[src/rtl/ifetch_pkg.sv]
// ifetch_pkg: shared fault codes and the output-queue occupancy state type
// for instr_fetch_mem and its queue.
package ifetch_pkg;

  typedef logic [1:0] fault_t;

  localparam fault_t FAULT_NONE     = 2'd0;
  localparam fault_t FAULT_MISALIGN = 2'd1;
  localparam fault_t FAULT_RANGE    = 2'd2;

  typedef logic [1:0] occ_state_t;

  localparam occ_state_t ST_EMPTY   = 2'd0;
  localparam occ_state_t ST_PARTIAL = 2'd1;
  localparam occ_state_t ST_FULL    = 2'd2;

endpackage

[src/rtl/ifetch_fifo.sv]
// ifetch_fifo: power-of-two deep FIFO with synchronous flush. The head is
// presented combinationally and reads as zero while the queue is empty.
module ifetch_fifo #(
  parameter int WIDTH = 8,
  parameter int DEPTH = 2
) (
  input  logic                     clk,
  input  logic                     reset_n,
  input  logic                     flush,
  input  logic                     push,
  input  logic [WIDTH-1:0]         wdata,
  input  logic                     pop,
  output logic [WIDTH-1:0]         rdata,
  output logic [$clog2(DEPTH):0]   count
);

  localparam int PW = $clog2(DEPTH);

  logic [WIDTH-1:0] r_mem [DEPTH];
  logic [PW-1:0]    r_wr;
  logic [PW-1:0]    r_rd;
  logic [PW:0]      r_count;
  logic             w_push;
  logic             w_pop;

  assign w_pop  = pop && (r_count != '0);
  // A push into a full queue is only legal alongside a pop.
  assign w_push = push && ((r_count != (PW+1)'(DEPTH)) || w_pop);

  // Entry storage; not reset, the head is masked while empty instead.
  always_ff @(posedge clk) begin
    if (w_push && !flush) r_mem[r_wr] <= wdata;
  end

  // Pointer and occupancy bookkeeping; flush empties the queue.
  always_ff @(posedge clk or negedge reset_n) begin
    if (!reset_n) begin
      r_wr    <= '0;
      r_rd    <= '0;
      r_count <= '0;
    end else if (flush) begin
      r_wr    <= '0;
      r_rd    <= '0;
      r_count <= '0;
    end else begin
      if (w_push) r_wr <= r_wr + 1'b1;
      if (w_pop)  r_rd <= r_rd + 1'b1;
      r_count <= r_count + (PW+1)'(w_push) - (PW+1)'(w_pop);
    end
  end

  assign rdata = (r_count != '0) ? r_mem[r_rd] : '0;
  assign count = r_count;

endmodule

[src/rtl/instr_fetch_mem.sv]
// instr_fetch_mem: byte-addressed instruction store with a program-load port.
// An accepted fetch reads four bytes big-endian and enters the output queue
// at the accepting edge. Define IFETCH_FAULT_CHECK_EN to report misaligned and
// out-of-range fetches; otherwise pc[1:0] is ignored and addresses wrap.
module instr_fetch_mem #(
  parameter int ADDR_WIDTH = 64,
  parameter int MEM_BYTES  = 64,
  parameter int FIFO_DEPTH = 2
) (
  input  logic                         clk,
  input  logic                         reset_n,
  input  logic                         req_valid,
  input  logic [ADDR_WIDTH-1:0]        req_pc,
  output logic                         req_ready,
  output logic                         instr_valid,
  input  logic                         instr_ready,
  output logic [31:0]                  instr_data,
  output logic [ADDR_WIDTH-1:0]        instr_pc,
  output logic [1:0]                   instr_fault,
  input  logic                         flush,
  input  logic                         load_en,
  input  logic [$clog2(MEM_BYTES)-1:0] load_addr,
  input  logic [7:0]                   load_data
);
  import ifetch_pkg::*;

  localparam int MA = $clog2(MEM_BYTES);
  localparam int CW = $clog2(FIFO_DEPTH);
  localparam int EW = 32 + ADDR_WIDTH + 2;
`ifdef IFETCH_FAULT_CHECK_EN
  localparam logic [ADDR_WIDTH-1:0] LAST_OK_PC = ADDR_WIDTH'(MEM_BYTES - 4);
`endif

  logic [7:0]      r_mem [MEM_BYTES];
  logic            r_rdy_en;
  occ_state_t      r_state;
  occ_state_t      w_state_nxt;
  logic            w_accept;
  logic            w_deq;
  logic [CW:0]     w_count;
  logic [MA-1:0]   w_base;
  logic [31:0]     w_word;
  logic [31:0]     w_data;
  fault_t          w_fault;
  logic [EW-1:0]   w_head;

  // Program-load write port; storage is defined only by loads.
  always_ff @(posedge clk) begin
    if (load_en) r_mem[load_addr] <= load_data;
  end

  assign instr_valid = (r_state != ST_EMPTY);
  assign w_deq       = instr_valid && instr_ready;
  // Because the response enqueues at the accepting edge, nothing is ever in
  // flight between edges; a flush cycle refuses the request it would cancel.
  assign req_ready   = r_rdy_en && !load_en && !flush &&
                       ((r_state != ST_FULL) || w_deq);
  assign w_accept    = req_valid && req_ready;

  // Aligned word read plus optional fault classification of the request.
  always_comb begin
    w_base  = req_pc[MA-1:0] & ~MA'(3);
    w_word  = {r_mem[w_base], r_mem[w_base | MA'(1)],
               r_mem[w_base | MA'(2)], r_mem[w_base | MA'(3)]};
    w_fault = FAULT_NONE;
    w_data  = w_word;
`ifdef IFETCH_FAULT_CHECK_EN
    if (req_pc[1:0] != 2'b00)    w_fault = FAULT_MISALIGN;
    else if (req_pc > LAST_OK_PC) w_fault = FAULT_RANGE;
    if (w_fault != FAULT_NONE)   w_data  = '0;
`endif
  end

  // Occupancy state follows the (enqueue, dequeue) pair; flush empties it.
  always_comb begin
    w_state_nxt = r_state;
    case (r_state)
      ST_EMPTY: begin
        if (w_accept) w_state_nxt = ST_PARTIAL;
      end
      ST_PARTIAL: begin
        if (w_accept && !w_deq && (w_count == (CW+1)'(FIFO_DEPTH - 1)))
          w_state_nxt = ST_FULL;
        else if (!w_accept && w_deq && (w_count == (CW+1)'(1)))
          w_state_nxt = ST_EMPTY;
      end
      ST_FULL: begin
        if (w_deq && !w_accept) w_state_nxt = ST_PARTIAL;
      end
      default: w_state_nxt = ST_EMPTY;
    endcase
    if (flush) w_state_nxt = ST_EMPTY;
  end

  // State register and post-reset request enable.
  always_ff @(posedge clk or negedge reset_n) begin
    if (!reset_n) begin
      r_state  <= ST_EMPTY;
      r_rdy_en <= 1'b0;
    end else begin
      r_state  <= w_state_nxt;
      r_rdy_en <= 1'b1;
    end
  end

  ifetch_fifo #(
    .WIDTH (EW),
    .DEPTH (FIFO_DEPTH)
  ) u_fifo (
    .clk     (clk),
    .reset_n (reset_n),
    .flush   (flush),
    .push    (w_accept),
    .wdata   ({w_data, req_pc, w_fault}),
    .pop     (w_deq),
    .rdata   (w_head),
    .count   (w_count)
  );

  assign {instr_data, instr_pc, instr_fault} = w_head;

endmodule

[config.mk]
export PLATFORM = asap7
export DESIGN_NAME = instr_fetch_mem
export DESIGN_NICKNAME = d
export VERILOG_FILES = /design/src/rtl/ifetch_pkg.sv /design/src/rtl/ifetch_fifo.sv /design/src/rtl/instr_fetch_mem.sv
export SDC_FILE = /design/constraint.sdc
export NUM_CORES = 1
export LEC_CHECK = 0
export BUFFER_PORTS_ARGS = -buffer_cell BUFx4_ASAP7_75t_R
export CORE_ASPECT_RATIO = 0.9
export CORE_MARGIN = 1.2
export CORE_UTILIZATION = 50
export CORNER = TC
export DETAILED_ROUTE_END_ITERATION = 8
export GPL_TIMING_DRIVEN = 0
export PLACE_DENSITY = 0.69
export SLEW_MARGIN = 40
export SYNTH_ARGS = -nofsm -noshare
export SYNTH_HDL_FRONTEND = slang
export SYNTH_HIERARCHICAL = 1
export SYNTH_MINIMUM_KEEP_SIZE = 0
export SYNTH_SLANG_ARGS = --single-unit
[constraint.sdc]
# times in ps, capacitances in fF
create_clock -name clk -period 388 [get_ports clk]
set_clock_uncertainty 10 [all_clocks]
set_input_delay 77.6 -clock clk [delete_from_list [all_inputs] [get_ports clk]]
set_output_delay 77.6 -clock clk [all_outputs]
set_load 5 [all_outputs]
# Word level (Yosys, flattened, before mapping)
# Memory sizes are Yosys's and may differ from the RTL's.
# Index checks and enable logic that the tools add are counted.
[op_classes] add_sub_neg=4 eq_ne=8 mux=16 reduce_logical=24
[op_table] operator="98-bit 2-to-1 mux" n=1
[op_table] operator="1-bit logical AND" n=12
[op_table] operator="2-bit 2-to-1 mux" n=6
[op_table] operator="1-bit 2-to-1 mux" n=8
[op_table] operator="2-bit nonzero test" n=4
[op_table] operator="2-bit one-hot mux with 3 select lines" n=1
[op_table] operator="2-bit by 1-bit == test with 1-bit output, second input constant" n=2
[op_table] operator="1-bit zero test" n=4
[op_table] operator="2-bit inequality test, second input constant" n=2
[op_table] operator="4-bit inequality test, second input constant" n=1
[op_table] operator="3-bit by 2-bit inequality test with 1-bit output, second input constant" n=1
[op_table] operator="3-bit inequality test, second input constant" n=1
[op_table] operator="3-bit AND reduction" n=1
[op_table] operator="1-bit adder, second input constant" n=2
[op_table] operator="2-bit by 1-bit adder with 2-bit output" n=1
[op_table] operator="2-bit == test, second input constant" n=1
[op_table] operator="2-bit zero test" n=1
[op_table] operator="1-bit logical OR" n=2
[op_table] operator="2-bit by 1-bit subtractor with 2-bit output" n=1
[totals] regBits=7 mem_bits_rw=704 input_bits=84 output_inout_bits=100 memories=2
[mem_list] memory="r_mem" depth=64 word_bits=8 rd=4 rd_ports_with_merged_regs=0 wr=1 line="instr_fetch_mem.sv:34" rtl="logic [7:0] r_mem [MEM_BYTES];"
[mem_list] memory="u_fifo.r_mem" depth=2 word_bits=96 rd=1 rd_ports_with_merged_regs=0 wr=1 line="ifetch_fifo.sv:19" rtl="logic [WIDTH-1:0] r_mem [DEPTH];"

# Depth between registers and ports, before layout
# Gate-level depths: netlist (run 1).
[logic_depth] word_depth=12 mapped_depth=9 ltp_nobuf=7

# Modules after synthesis
# Netlist (run 1), hierarchy kept.
[by_module_without_submodules] module="instr_fetch_mem" n_inst=1 cells_per_inst=2888 area_per_inst_um2=361.278 seq_area_each_um2=150.436
[by_module_without_submodules] module="ifetch_fifo" n_inst=1 cells_per_inst=1119 area_per_inst_um2=136.119 seq_area_each_um2=58.670

# Least setup slack after synthesis (run 1)
# Ideal clock, no wire load.
[synth_path] kind="input -> register" start="input load_en" end="memory u_fifo/r_mem[1][89] in the netlist's numbering" arrival_ps=339.4 required_ps=372.3 slack_ps=32.9 stages=9 n_path_buf=3 cell_sequence="BUFx4f > OR4x1 > NOR2x1 > INVx1 > AO31x2 > BUFx3 > BUFx3 > OR4x1 > OA21x2"
[synth_between] elab_chain_cells=9
[synth_lines] element="start: declaration" line="instr_fetch_mem.sv:21" rtl="input logic load_en,"
[synth_lines] element="1-bit zero test" line="instr_fetch_mem.sv:56" rtl="assign req_ready = r_rdy_en && !load_en && !flush &&"
[synth_lines] element="1-bit logical AND (3 in series)" line="instr_fetch_mem.sv:56"
[synth_lines] element="1-bit logical AND" line="instr_fetch_mem.sv:58" rtl="assign w_accept = req_valid && req_ready;"
[synth_lines] element="net w_accept" line="instr_fetch_mem.sv:38" rtl="logic w_accept;"
[synth_lines] element="1-bit logical AND" line="ifetch_fifo.sv:28" rtl="assign w_push = push && ((r_count != (PW+1)'(DEPTH)) || w_pop);"
[synth_lines] element="1-bit logical AND" line="ifetch_fifo.sv:32" rtl="if (w_push && !flush) r_mem[r_wr] <= wdata;"
[synth_lines] element="1-bit 2-to-1 mux" line="ifetch_fifo.sv:32"
[synth_lines] element="1-bit 2-to-1 mux (not written as such)" line="ifetch_fifo.sv:32"
[synth_lines] element="end: declaration" line="ifetch_fifo.sv:19"
# The timed path passes the listed nets, and every way through them passes these cells.

# Worst setup path in the final report (run 1)
[layout_path] start="register u_fifo.r_rd" end="output instr_pc[7]"
[layout_between] elab_chain_cells=2
[layout_lines] element="start: declaration" line="ifetch_fifo.sv:21" rtl="logic [PW-1:0] r_rd;"
[layout_lines] element="start signal: assignment" line="ifetch_fifo.sv:47" rtl="if (w_pop) r_rd <= r_rd + 1'b1;"
[layout_lines] element="memory 2 x 96 bit"
[layout_lines] element="98-bit 2-to-1 mux" line="ifetch_fifo.sv:52" rtl="assign rdata = (r_count != '0) ? r_mem[r_rd] : '0;"
[layout_lines] element="end: declaration" line="instr_fetch_mem.sv:18" rtl="output logic [ADDR_WIDTH-1:0] instr_pc,"
# Every way passes these cells.

==> results of run 1 <==
## metrics by stage
| stage | setup TNS [ps] | util, % | setup WS [ps] |
|---|---|---|---|
| 2_1_floorplan | 0 | - | 32.9 |
| 3_3_place_gp | -3735 | 53.2 | -42.2 |
| 3_5_place_dp | -3871 | 53.2 | -43.7 |
| 4_1_cts | -1983 | 55.0 | -25.7 |
| 5_1_grt | -2122 | 55.7 | -28.3 |
| 6_report | -1100 | 55.7 | -17.7 |
## cells in the mapped netlist (4+ instances only)
master                   instances  area (um2)
AND2x2_ASAP7_75t_R              49        4.29
AND3x1_ASAP7_75t_R             253        22.1
AND4x1_ASAP7_75t_R               9       0.919
AO21x1_ASAP7_75t_R             370        32.4
AO21x2_ASAP7_75t_R              10        1.02
AOI21x1_ASAP7_75t_R             96        11.2
BUFx2_ASAP7_75t_R              252        18.4
BUFx3_ASAP7_75t_R              107        9.36
BUFx4f_ASAP7_75t_R               4       0.467
BUFx6f_ASAP7_75t_R              30        4.37
DFFASRHQNx1_ASAP7_75t_R          7        2.65
DFFHQNx1_ASAP7_75t_R           708         206
INVx1_ASAP7_75t_R              533        23.3
INVx2_ASAP7_75t_R                5       0.292
NAND2x1_ASAP7_75t_R            613        53.6
NOR2x1_ASAP7_75t_R              44        3.85
OA211x2_ASAP7_75t_R            355        41.4
OA21x2_ASAP7_75t_R             333        34.0
OA33x2_ASAP7_75t_R              65        9.48
OAI21x1_ASAP7_75t_R              4       0.467
OR2x2_ASAP7_75t_R                5       0.437
OR3x1_ASAP7_75t_R                6       0.525
OR4x1_ASAP7_75t_R              112        11.4
OR5x1_ASAP7_75t_R               18        2.10
## worst min-delay path by stage
| stage | to | slack, ps |
|---|---|---|
| 4_1_cts | u_fifo/r_mem[0][17] | 2 |
| 2_1_floorplan | r_rdy_en | 46 |
| 6_report | u_fifo/r_mem[0][21] | 6 |
| 3_5_place_dp | r_mem[26][3] | 55 |
| 3_3_place_gp | r_mem[24][3] | 55 |
| 5_1_grt | r_state[1] | 2 |
## cells by family after synthesis
kind of cell | count (synthesis) | synth area share (%)
AO/OA/AOI/OAI | 1237 | 26.3
flip-flops | 715 | 42.0
buffers and inverters | 936 | 11.5
XOR/XNOR | 1 | 0.0322
AND/OR/NAND/NOR | 1115 | 20.1
other | 3 | 0.0264
## routing by layer
layer	up-vias	global-route usage [%]	wire length (um)
M6	0	0.198	32
M3	2893	28.3	6650
M5	23	2.61	394
M4	334	5.23	2000
M2	20600	33.9	5240
M1	13900	-	-
M7	-	0	0
## report_power, final
| group | switching, mW | total [mW] | internal [mW] |
|---|---|---|---|
| registers | 0.239 | 2.98 | 2.74 |
| logic | 0.543 | 1.16 | 0.613 |
| clock network | 0.781 | 1.58 | 0.800 |
## area by class of cell
class | instances | area share [%]
Clock inverter | 9 | 0.152
Timing Repair Buffer | 194 | 4.18
Buffer | 397 | 6.61
Clock buffer | 61 | 2.71
Tie cell | 12 | 0.0958
Inverter | 539 | 4.32
Sequential cell | 715 | 38.2
Multi-Input combinational cell | 2354 | 42.3
Tap cell | 276 | 1.47
## cells in the final DEF (no fill, tap or decap), drive strengths merged
cell       synthesis  layout
AO33               1       1
TIELO              1       4
XOR2               1       1
OA211            355     355
AND4               9       9
AOI21             96      96
AND3             253     253
OR5               18      18
OR2                5       5
OR4              112     112
OR3                7       7
DFFASRHQN          7       7
NOR2              44      44
OA21             333     333
NAND3              1       1
OA33              65      65
OA31               1       1
AO31               1       1
AO21             380     380
DFFHQN           708     708
TIEHI              2       8
AOI211             1       1
OAI21              4       4
NAND2            616     617
BUF              397     652
AND2              50      50
INV              539     548
## flip-flops by register name, indices dropped and copies added, names as in the netlist
name and count:
u_fifo/count 2, u_fifo/r_rd 1, r_rdy_en 1, u_fifo/r_wr 1, r_state 2, u_fifo/r_mem 196, r_mem 512
## critical path, stage by stage (launching register included)
cell and delay, ps:
DFFASRHQNx1_ASAP7_75t_R 66, BUFx6f_ASAP7_75t_R 30, BUFx12f_ASAP7_75t_R 25, BUFx4f_ASAP7_75t_R 26
OA211x2_ASAP7_75t_R 34, BUFx4_ASAP7_75t_R 32
## repair_timing
action | 4_1_cts | 5_1_grt
hold buffers | 3 | 0
gates cloned | 2 | 6
endpoints found under the setup margin | 134 | 128
setup buffers | 5 | 5
pin swaps | 2 | 29
hold endpoints to repair | 7 | 0
gates resized for setup | 44 | 178
==> results.txt, run 1 <==
----------------------------------------------------
[Worst setup path]
  Critical path startpoint ... u_fifo/r_rd
  FF-to-FF End ... u_fifo/r_mem[0][65]
  Critical path endpoint category ... output port
  Critical Path Start Type ... register
  Crit Reg-Reg Startpoint ... r_state[1]
  Class of the most critical setup path ... register to output port
  Logic depth of the worst register-to-register path ... 9
  Crit-path max FO ... 10
  Flop-to-flop setup slack ... 13 ps
  Arrival time reported for the critical path endpoint ... around 320 ps
  Critical Path End ... instr_pc[7]
  Required time of the critical path ... 300 ps

[Route]
  DRT Wirelength ... 14300 um
  ANT nets after route ... 0
  Drt drc ... 0
  Total vias in the final route ... roughly 38000
  First-iteration detailed-routing DRC count ... approximately 1200
  Vias/cell ... 8.29
  Average wire per standard cell ... ~3.1 um
  Iteration count of the initial detailed-routing pass ... 6

[Final layout]
  # diodes ... 0
  Layout cell share with drive strength beyond 1 ... 35.2%
  Post-Layout Cell Count ... 4557
  Design area ... 548 um2
  Area grow syn2layout ... 10.2%
  Net count, final ... 4336
  Area occupied by multi-input gates ... 232 um2
  Footprint of the flip-flops and latches ... 209 um2
  Filler cells ... roughly 5200

[Global routing]
  Number of global-route vias before repair ... around 32000
  Global-route usage over all layers ... 14.3%
  Residual overflow from global routing ... 0
  Wire length of the first global-routing pass ... between 20000 and 25000 um
  Largest net degree at the start of global routing ... 25

[Flow run]
  Max-cap check violation count ... 0

[Die]
  Placement row count ... 110
  Die Height ... 32.3 um
  Core area ... just under 1000 um2
  I/O pin count ... 184
  Full die area ... 1150 um2
  Initial Utilization ... 50.5%
  Die Span X ... 35.6 um

[Yosys]
  Cell area after synthesis ... 497 um2
  Syn. warnings ... 33
  Proportion of synthesized chip area in sequential cells ... 42.0%
  Number of distinct library cells after synthesis ... 38
  Register bit count reported by yosys ... 715
  Post-synthesis cell count ... 4007
  Dominant register cell in the synthesized netlist ... DFFHQNx1_ASAP7_75t_R
  Avg Synthesized Cell Area ... ~0.12 um2
  Share of synthesized registers carrying an async set or reset ... 0.979%

[STA]
  Top achievable clock speed ... 2.46 GHz
  Worst-case setup margin in the final layout ... -17.7 ps
  Slew at the pin closest to its max-slew limit ... between 80 and 90 ps
  RSZ-0062 raised after global routing ... yes
  Number of setup violations in the final report ... 95
  Final hold violation count ... 0
  Post-layout minimum cycle time ... about 400 ps
  Tightest slew margin relative to the limit ... roughly three quarters
  Worst hold margin ... 5.54 ps
  Final critical-path share of the clock period ... 105%
  Total count of max-transition violations in the final report ... 0

[Worst hold path]
  Number of cells on the worst hold path ... 3
  Path class of the lowest-slack min-delay path ... input port to register
  Worst Hold Launch ... req_pc[19]

[Clocking]
  Clock sink total ... 715
  Clock Pin Slew Worst Setup and Hold Paths ... around 20 ps
  Number of buffers added by the clock tree synthesis step ... 39
  Clock Tree Buf Depth ... 3
  TritonCTS clock tree ... built
  Clock latency on the worst-skew pair ... slightly above 100 ps
  CTS H-Tree Depth ... 2
  Buffer type at the clock tree root ... BUFx8_ASAP7_75t_R

[Place]
  Detail Placement HPWL ... 10400 um
  Placed cell area ... 524 um2
  Number of placed instances, taps included ... 4466
  Quantity of I/O buffers inserted on ports ... 174
  Routability congestion estimate from global placement ... between 0.6 and 0.7

[Power and ir drop]
  Power, Total ... 5.72 mW
  Total power divided by cell area ... ~10000 nW/um2
  Lkg Pwr ... 535 nW
  Max VDD drop ... 4.04 mV

[Status]
  Violations in the final reports ... negative setup slack
  Run status ... complete, but fails checks

----------------------------------------------------
No activity file was read; power rests on OpenSTA's default activity.
==> inputs of run 2 (changes only) <==
- CORE_MARGIN: 1.2 -> unset
- CTS_BUF_LIST: unset -> BUFx4_ASAP7_75t_R
==> results.txt, run 2 (synthesis gave the netlist of run 1 again) <==
----------------------------------------------------
[Status]
  Run status ... complete, but fails checks (unchanged)
  Violations in the final reports ... negative setup slack (unchanged)

[Die]
  Full die area ... 1130 um2 (was 1150 um2)
  Core area ... 986 um2 (was 985 um2)
  Die Height ... 31.9 um (was 32.3 um)
  I/O pin count ... 184 (unchanged)
  Initial Utilization ... 50.4% (was 50.5%)
  Placement row count ... 110 (unchanged)
  Die Span X ... 35.2 um (was 35.6 um)

[Final layout]
  Top register by number of flip-flops ... r_mem (unchanged)
  Layout cell share with drive strength beyond 1 ... 38.9% (was 35.2%)
  Registers with the most flip-flops ... r_mem: 512 flops, u_fifo/r_mem: 196 flops (unchanged)
  Area grow syn2layout ... 13.2% (was 10.2%)
  Max reg flops ... 512 (unchanged)
  Commonest cells after routing, fill and taps aside ... DFFHQNx1_ASAP7_75t_R, NAND2x1_ASAP7_75t_R, INVx1_ASAP7_75t_R (unchanged)
  Filler cells ... 5279 (was 5211)
  Commonest non-fill, non-tap cell in the layout ... DFFHQNx1_ASAP7_75t_R (unchanged)
  # diodes ... 0 (unchanged)
  Net count, final ... 4552 (was 4336)

[Global routing]
  Global routing M4 resource utilization ... 6.94% (was 5.23%)
  Largest net degree at the start of global routing ... 17 (was 25)
  Wire length of the first global-routing pass ... 20700 um (was 20000 um)
  Global routing's busiest layer ... M2 (unchanged)
  M3 track utilization from global routing ... 28.8% (was 28.3%)
  Residual overflow from global routing ... 0 (unchanged)
  Global routing M2 resource utilization ... 35.7% (was 33.9%)
  Number of global-route vias before repair ... 33000 (was 31700)
  Global-route usage over all layers ... 15.1% (was 14.3%)

[STA]
  Final critical-path share of the clock period ... 110% (was 105%)
  Setup Total Neg Slack ... -3133 ps (was -1100 ps)
  RSZ-0062 raised after global routing ... yes (unchanged)
  Post-layout minimum cycle time ... 428 ps (was 406 ps)
  Worst-case setup margin in the final layout ... -39.8 ps (was -17.7 ps)
  Slew at the pin closest to its max-slew limit ... 89.9 ps (was 83.9 ps)
  Number of setup violations in the final report ... 98 (was 95)
  Total count of max-transition violations in the final report ... 0 (unchanged)
  Final hold violation count ... 0 (unchanged)
  Top achievable clock speed ... 2.34 GHz (was 2.46 GHz)
  Tightest slew margin relative to the limit ... 71.9% (was 73.8%)

[Route]
  ANT nets after route ... 0 (unchanged)
  Drt drc ... 0 (unchanged)
  First-iteration detailed-routing DRC count ... 1056 (was 1156)
  DRT Wirelength ... 14700 um (was 14300 um)
  Total vias in the final route ... 39000 (was 37800)
  Iteration count of the initial detailed-routing pass ... 7 (was 6)
  Vias/cell ... 8.11 (was 8.29)
  Average wire per standard cell ... 3.06 um (was 3.14 um)

[Clocking]
  Clock Pin Slew Worst Setup and Hold Paths ... 19 ps (was 20 ps)
  Number of buffers added by the clock tree synthesis step ... 120 (was 39)
  TritonCTS clock tree ... built (unchanged)
  Clock sink total ... 715 (unchanged)
  Clock Tree Buf Depth ... 3 (unchanged)
  Buffer type at the clock tree root ... BUFx4_ASAP7_75t_R (was BUFx8_ASAP7_75t_R)
  Clock latency on the worst-skew pair ... 122 ps (was 103 ps)
  CTS H-Tree Depth ... 3 (was 2)

[Worst hold path]
  Path class of the lowest-slack min-delay path ... input port to register (unchanged)

[Worst setup path]
  Arrival time reported for the critical path endpoint ... 340 ps (was 318 ps)
  Crit-path max FO ... 8 (was 10)
  Critical path endpoint category ... output port (unchanged)
  Required time of the critical path ... 300 ps (about the same)
  Critical Path Start Type ... register (unchanged)
  Class of the most critical setup path ... register to output port (unchanged)

[Power and ir drop]
  Total power divided by cell area ... 10200 nW/um2 (was 10400 nW/um2)
  Max VDD drop ... 3.05 mV (was 4.04 mV)
  Lkg Pwr ... 549 nW (was 535 nW)

[Place]
  Worst slack at placement ... -46.0 ps (was -43.7 ps)
  Detail Placement HPWL ... 10500 um (was 10400 um)
  Quantity of I/O buffers inserted on ports ... 174 (unchanged)
  Routability congestion estimate from global placement ... 0.653 (was 0.633)

[Flow run]
  Max-cap check violation count ... 0 (unchanged)

----------------------------------------------------
-- run 2: final timing paths --
check | slack [ps] | endpoint | cells after the start | start
worst max-delay path | -40 | instr_data[19] | 6 | u_fifo/r_rd
worst min-delay path | 12 | u_fifo/r_mem[0][63] | 4 | req_pc[61]
worst max register to register | 15 | u_fifo/r_mem[1][84] | 10 | r_state[1]
worst min register to register | 56 | r_mem[24][5] | 2 | r_mem[24][5]
max in group asynchronous | 331 | u_fifo/r_wr | 5 | reset_n
min in group asynchronous | 14 | r_state[1] | 5 | reset_n
-- run 2: worst max-delay path, stage by stage (launching register included) --
cell and delay (ps):
DFFASRHQNx1_ASAP7_75t_R 64, BUFx6f_ASAP7_75t_R 28, BUFx12f_ASAP7_75t_R 26, BUFx12f_ASAP7_75t_R 21, NAND2x1_ASAP7_75t_R 9, OA211x2_ASAP7_75t_R 39, BUFx6f_ASAP7_75t_R 22
-- run 2: repair_timing --
item	4_1_cts	5_1_grt
endpoints found under the setup margin	139	99
gates resized for setup	158	136
pin swaps	5	35
setup buffers	9	4
gates cloned	6	5
hold endpoints to repair	151	19
hold buffers	115	19
-- run 2: metrics by stage --
step	hold WS (ps)	util (%)	instances	total power, mW	area (um2)
floorplan	46.4	-	4016	3.96	498
finish	12.1	57.1	4809	5.77	563
detailed placement	54.7	53.1	4466	4.18	524
CTS	0.577	56.4	4783	5.72	556
global placement	54.8	53.1	4466	4.17	524
global route	0.598	57.1	4809	5.90	563
-- run 2: layer usage --
layer | wire length [um] | vias to the layer above
M7 | 1 | -
M6 | 33 | 2
M4 | 2230 | 403
M5 | 409 | 31
M2 | 5380 | 21100
M3 | 6680 | 3051
M1 | - | 14400
-- run 2: layout make-up --
type                            count  area [um2]  area share, %
Inverter                          539        23.7           4.21
Clock buffer                      178        18.2           3.23
Timing Repair Buffer              330        34.2           6.07
Multi-Input combinational cell   2354         232           41.2
Buffer                            396        36.4           6.47
Sequential cell                   715         209           37.2
Tap cell                          276        8.05           1.43
Tie cell                           12       0.525         0.0933
Clock inverter                      9       0.598          0.106
-- run 2: power breakdown --
part | switching, mW | total, mW | internal [mW] | leakage, nW
Combinational | 0.545 | 1.18 | 0.633 | 368
Sequential | 0.246 | 2.99 | 2.74 | 159
Clock | 0.784 | 1.60 | 0.814 | 21.8
Total | 1.57 | 5.77 | 4.19 | 549
==> inputs of run 3 (changes only) <==
- CELL_PAD_IN_SITES_DETAIL_PLACEMENT: unset -> 1
- CELL_PAD_IN_SITES_GLOBAL_PLACEMENT: unset -> 2
- CORE_UTILIZATION: 50 -> 42
- PLACE_DENSITY: 0.69 -> unset
- PLACE_DENSITY_LB_ADDON: unset -> 0.1
==> results.txt, run 3 (synthesis gave the netlist of run 1 again) <==
----------------------------------------------------
[Status]
  Run status ... complete, but fails checks (unchanged)
  Violations in the final reports ... negative setup slack (unchanged)

[Route]
  Drt drc ... 0 (unchanged)
  DRT Wirelength ... 16700 um (was 14700 um)
  Vias/cell ... 8.06 (was 8.11)
  ANT nets after route ... 0 (unchanged)
  Iteration count of the initial detailed-routing pass ... 6 (was 7)
  Average wire per standard cell ... 3.40 um (was 3.06 um)
  First-iteration detailed-routing DRC count ... 1033 (was 1056)
  Total vias in the final route ... 39600 (was 39000)

[Place]
  Routability congestion estimate from global placement ... 0.632 (was 0.653)
  Worst slack at placement ... -52.3 ps (was -46.0 ps)
  Quantity of I/O buffers inserted on ports ... 174 (unchanged)
  Placed cell area ... 524 um2 (about the same)
  Detail Placement HPWL ... 11900 um (was 10500 um)
  Number of placed instances, taps included ... 4491 (was 4466)

[STA]
  Tightest slew margin relative to the limit ... 72.0% (was 71.9%)
  Total count of max-transition violations in the final report ... 0 (unchanged)
  Post-layout minimum cycle time ... 442 ps (was 428 ps)
  Slew at the pin closest to its max-slew limit ... 89.6 ps (was 89.9 ps)
  Final critical-path share of the clock period ... 114% (was 110%)
  RSZ-0062 raised after global routing ... yes (unchanged)
  Worst hold margin ... 15.1 ps (was 12.1 ps)
  Final hold violation count ... 0 (unchanged)
  Worst-case setup margin in the final layout ... -53.6 ps (was -39.8 ps)
  Top achievable clock speed ... 2.26 GHz (was 2.34 GHz)
  Number of setup violations in the final report ... 99 (was 98)

[Final layout]
  Post-Layout Cell Count ... 4908 (was 4809)
  Top register by number of flip-flops ... r_mem (unchanged)
  Max reg flops ... 512 (unchanged)
  Net count, final ... 4613 (was 4552)
  # diodes ... 0 (unchanged)
  Commonest non-fill, non-tap cell in the layout ... DFFHQNx1_ASAP7_75t_R (unchanged)
  Area grow syn2layout ... 13.5% (was 13.2%)
  Commonest cells after routing, fill and taps aside ... DFFHQNx1_ASAP7_75t_R, NAND2x1_ASAP7_75t_R, INVx1_ASAP7_75t_R (unchanged)
  Registers with the most flip-flops ... r_mem: 512 flops, u_fifo/r_mem: 196 flops (unchanged)
  Filler cells ... 8002 (was 5279)
  Design area ... 565 um2 (was 563 um2)
  Layout cell share with drive strength beyond 1 ... 39.8% (was 38.9%)
  Utilization after layout ... 48.1% (was 57.1%)

[Worst setup path]
  Cell type of the slowest stage on the worst timing path ... DFFASRHQNx1_ASAP7_75t_R (unchanged)
  Critical path startpoint ... u_fifo/r_rd (unchanged)
  Required time of the critical path ... 300 ps (about the same)
  Class of the most critical setup path ... register to output port (unchanged)
  Largest stage delay, worst path ... 67 ps (was 64 ps)
  Critical path endpoint category ... output port (unchanged)
  Crit-path max FO ... 10 (was 8)
  Critical Path Start Type ... register (unchanged)
  Logic depth of the worst register-to-register path ... 9 (was 10)
  Cell Chain, Critical Path ... BUFx6f > BUFx4f > BUFx3 > OA211x2 > BUFx4 (was BUFx6f > BUFx12f > BUFx12f > NAND2x1 > OA211x2 > BUFx6f)
  Arrival time reported for the critical path endpoint ... 354 ps (was 340 ps)
  Crit Reg-Reg Startpoint ... r_state[1] (unchanged)

[Clocking]
  Number of buffers added by the clock tree synthesis step ... 133 (was 120)
  Clock sink total ... 715 (unchanged)
  Clock Pin Slew Worst Setup and Hold Paths ... 19 ps (about the same)
  Clock latency on the worst-skew pair ... 129 ps (was 122 ps)
  TritonCTS clock tree ... built (unchanged)
  CTS H-Tree Depth ... 4 (was 3)
  Clock Tree Buf Depth ... 3 (unchanged)
  Buffer type at the clock tree root ... BUFx4_ASAP7_75t_R (unchanged)

[Global routing]
  Global-route usage over all layers ... 14.7% (was 15.1%)
  Residual overflow from global routing ... 0 (unchanged)
  Number of global-route vias before repair ... 34600 (was 33000)
  Largest net degree at the start of global routing ... 17 (unchanged)
  Wire length of the first global-routing pass ... 23000 um (was 20700 um)

[Die]
  Die Span X ... 38.3 um (was 35.2 um)
  Initial Utilization ... 42.4% (was 50.4%)
  I/O pin count ... 184 (unchanged)
  Core area ... 1170 um2 (was 986 um2)
  Die Height ... 34.6 um (was 31.9 um)
  Placement row count ... 120 (was 110)
  Full die area ... 1330 um2 (was 1130 um2)

[Flow run]
  Max-cap check violation count ... 0 (unchanged)

[Worst hold path]
  Number of cells on the worst hold path ... 4 (unchanged)
  Worst Hold Launch ... load_data[7] (was req_pc[61])
  Path class of the lowest-slack min-delay path ... input port to register (unchanged)

[Power and ir drop]
  Total power divided by cell area ... 10500 nW/um2 (was 10200 nW/um2)
  Lkg Pwr ... 538 nW (was 549 nW)
  Max VDD drop ... 3.37 mV (was 3.05 mV)

----------------------------------------------------
==> run 3: path summary, 6_finish.rpt <==
path / to / slack (ps)
worst max register to register: u_fifo/r_mem[0][59] / 13
worst min register to register: r_mem[40][2] / 55
min in group asynchronous: r_state[0] / 23
worst min-delay path: r_mem[10][7] / 15
worst max-delay path: instr_pc[27] / -54
max in group asynchronous: r_state[1] / 322
==> run 3: worst max-delay path: cells and delay by family, from the launching register on <==
family | cells | cell delay, ps
buf+inv | 4 | 119
flops | 1 | 67
compound gates | 1 | 35
==> run 3: metrics by stage <==
step                      power (mW)  setup TNS [ps]
after floorplan                 3.96               0
after global placement          4.19           -5592
after detailed placement        4.20           -5824
after CTS                       5.90           -5609
after global routing            6.08           -6861
final                           5.92           -4638
==> run 3: power by group <==
| part | switching [mW] | leakage, nW | internal (mW) |
|---|---|---|---|
| logic | 0.568 | 354 | 0.635 |
| registers | 0.239 | 159 | 2.74 |
| clock network | 0.838 | 24.2 | 0.898 |
==> run 3: area by class of cell <==
class	count	area (um2)	share of cell area (%)
clock inverters	18	1.05	0.186
clock buffers	195	19.9	3.52
repair buffers	377	34.7	6.14
plain buffers	397	35.1	6.21
multi-input cells	2354	232	41.1
tie cells	12	0.525	0.0930
inverters	539	23.7	4.20
flip-flops and latches	715	209	37.0
well taps	301	8.78	1.55
==> run 3: metal layers <==
metal,global-route usage (%),wire length [um],up-vias
M7,0,0,-
M6,0,1,0
M2,35.7,6820,22300
M4,5.00,1840,323
M1,-,-,14500
M3,28.1,7650,2464
M5,2.93,401,4
==> run 3: repair_timing <==
| item | CTS | global route |
|---|---|---|
| gates resized for setup | 90 | 61 |
| pin swaps | 3 | 19 |
| setup buffers | 3 | 0 |
| hold endpoints to repair | 171 | 52 |
| cloned | 1 | 5 |
| endpoints found under the setup margin | 236 | 130 |
| hold buffers | 147 | 48 |
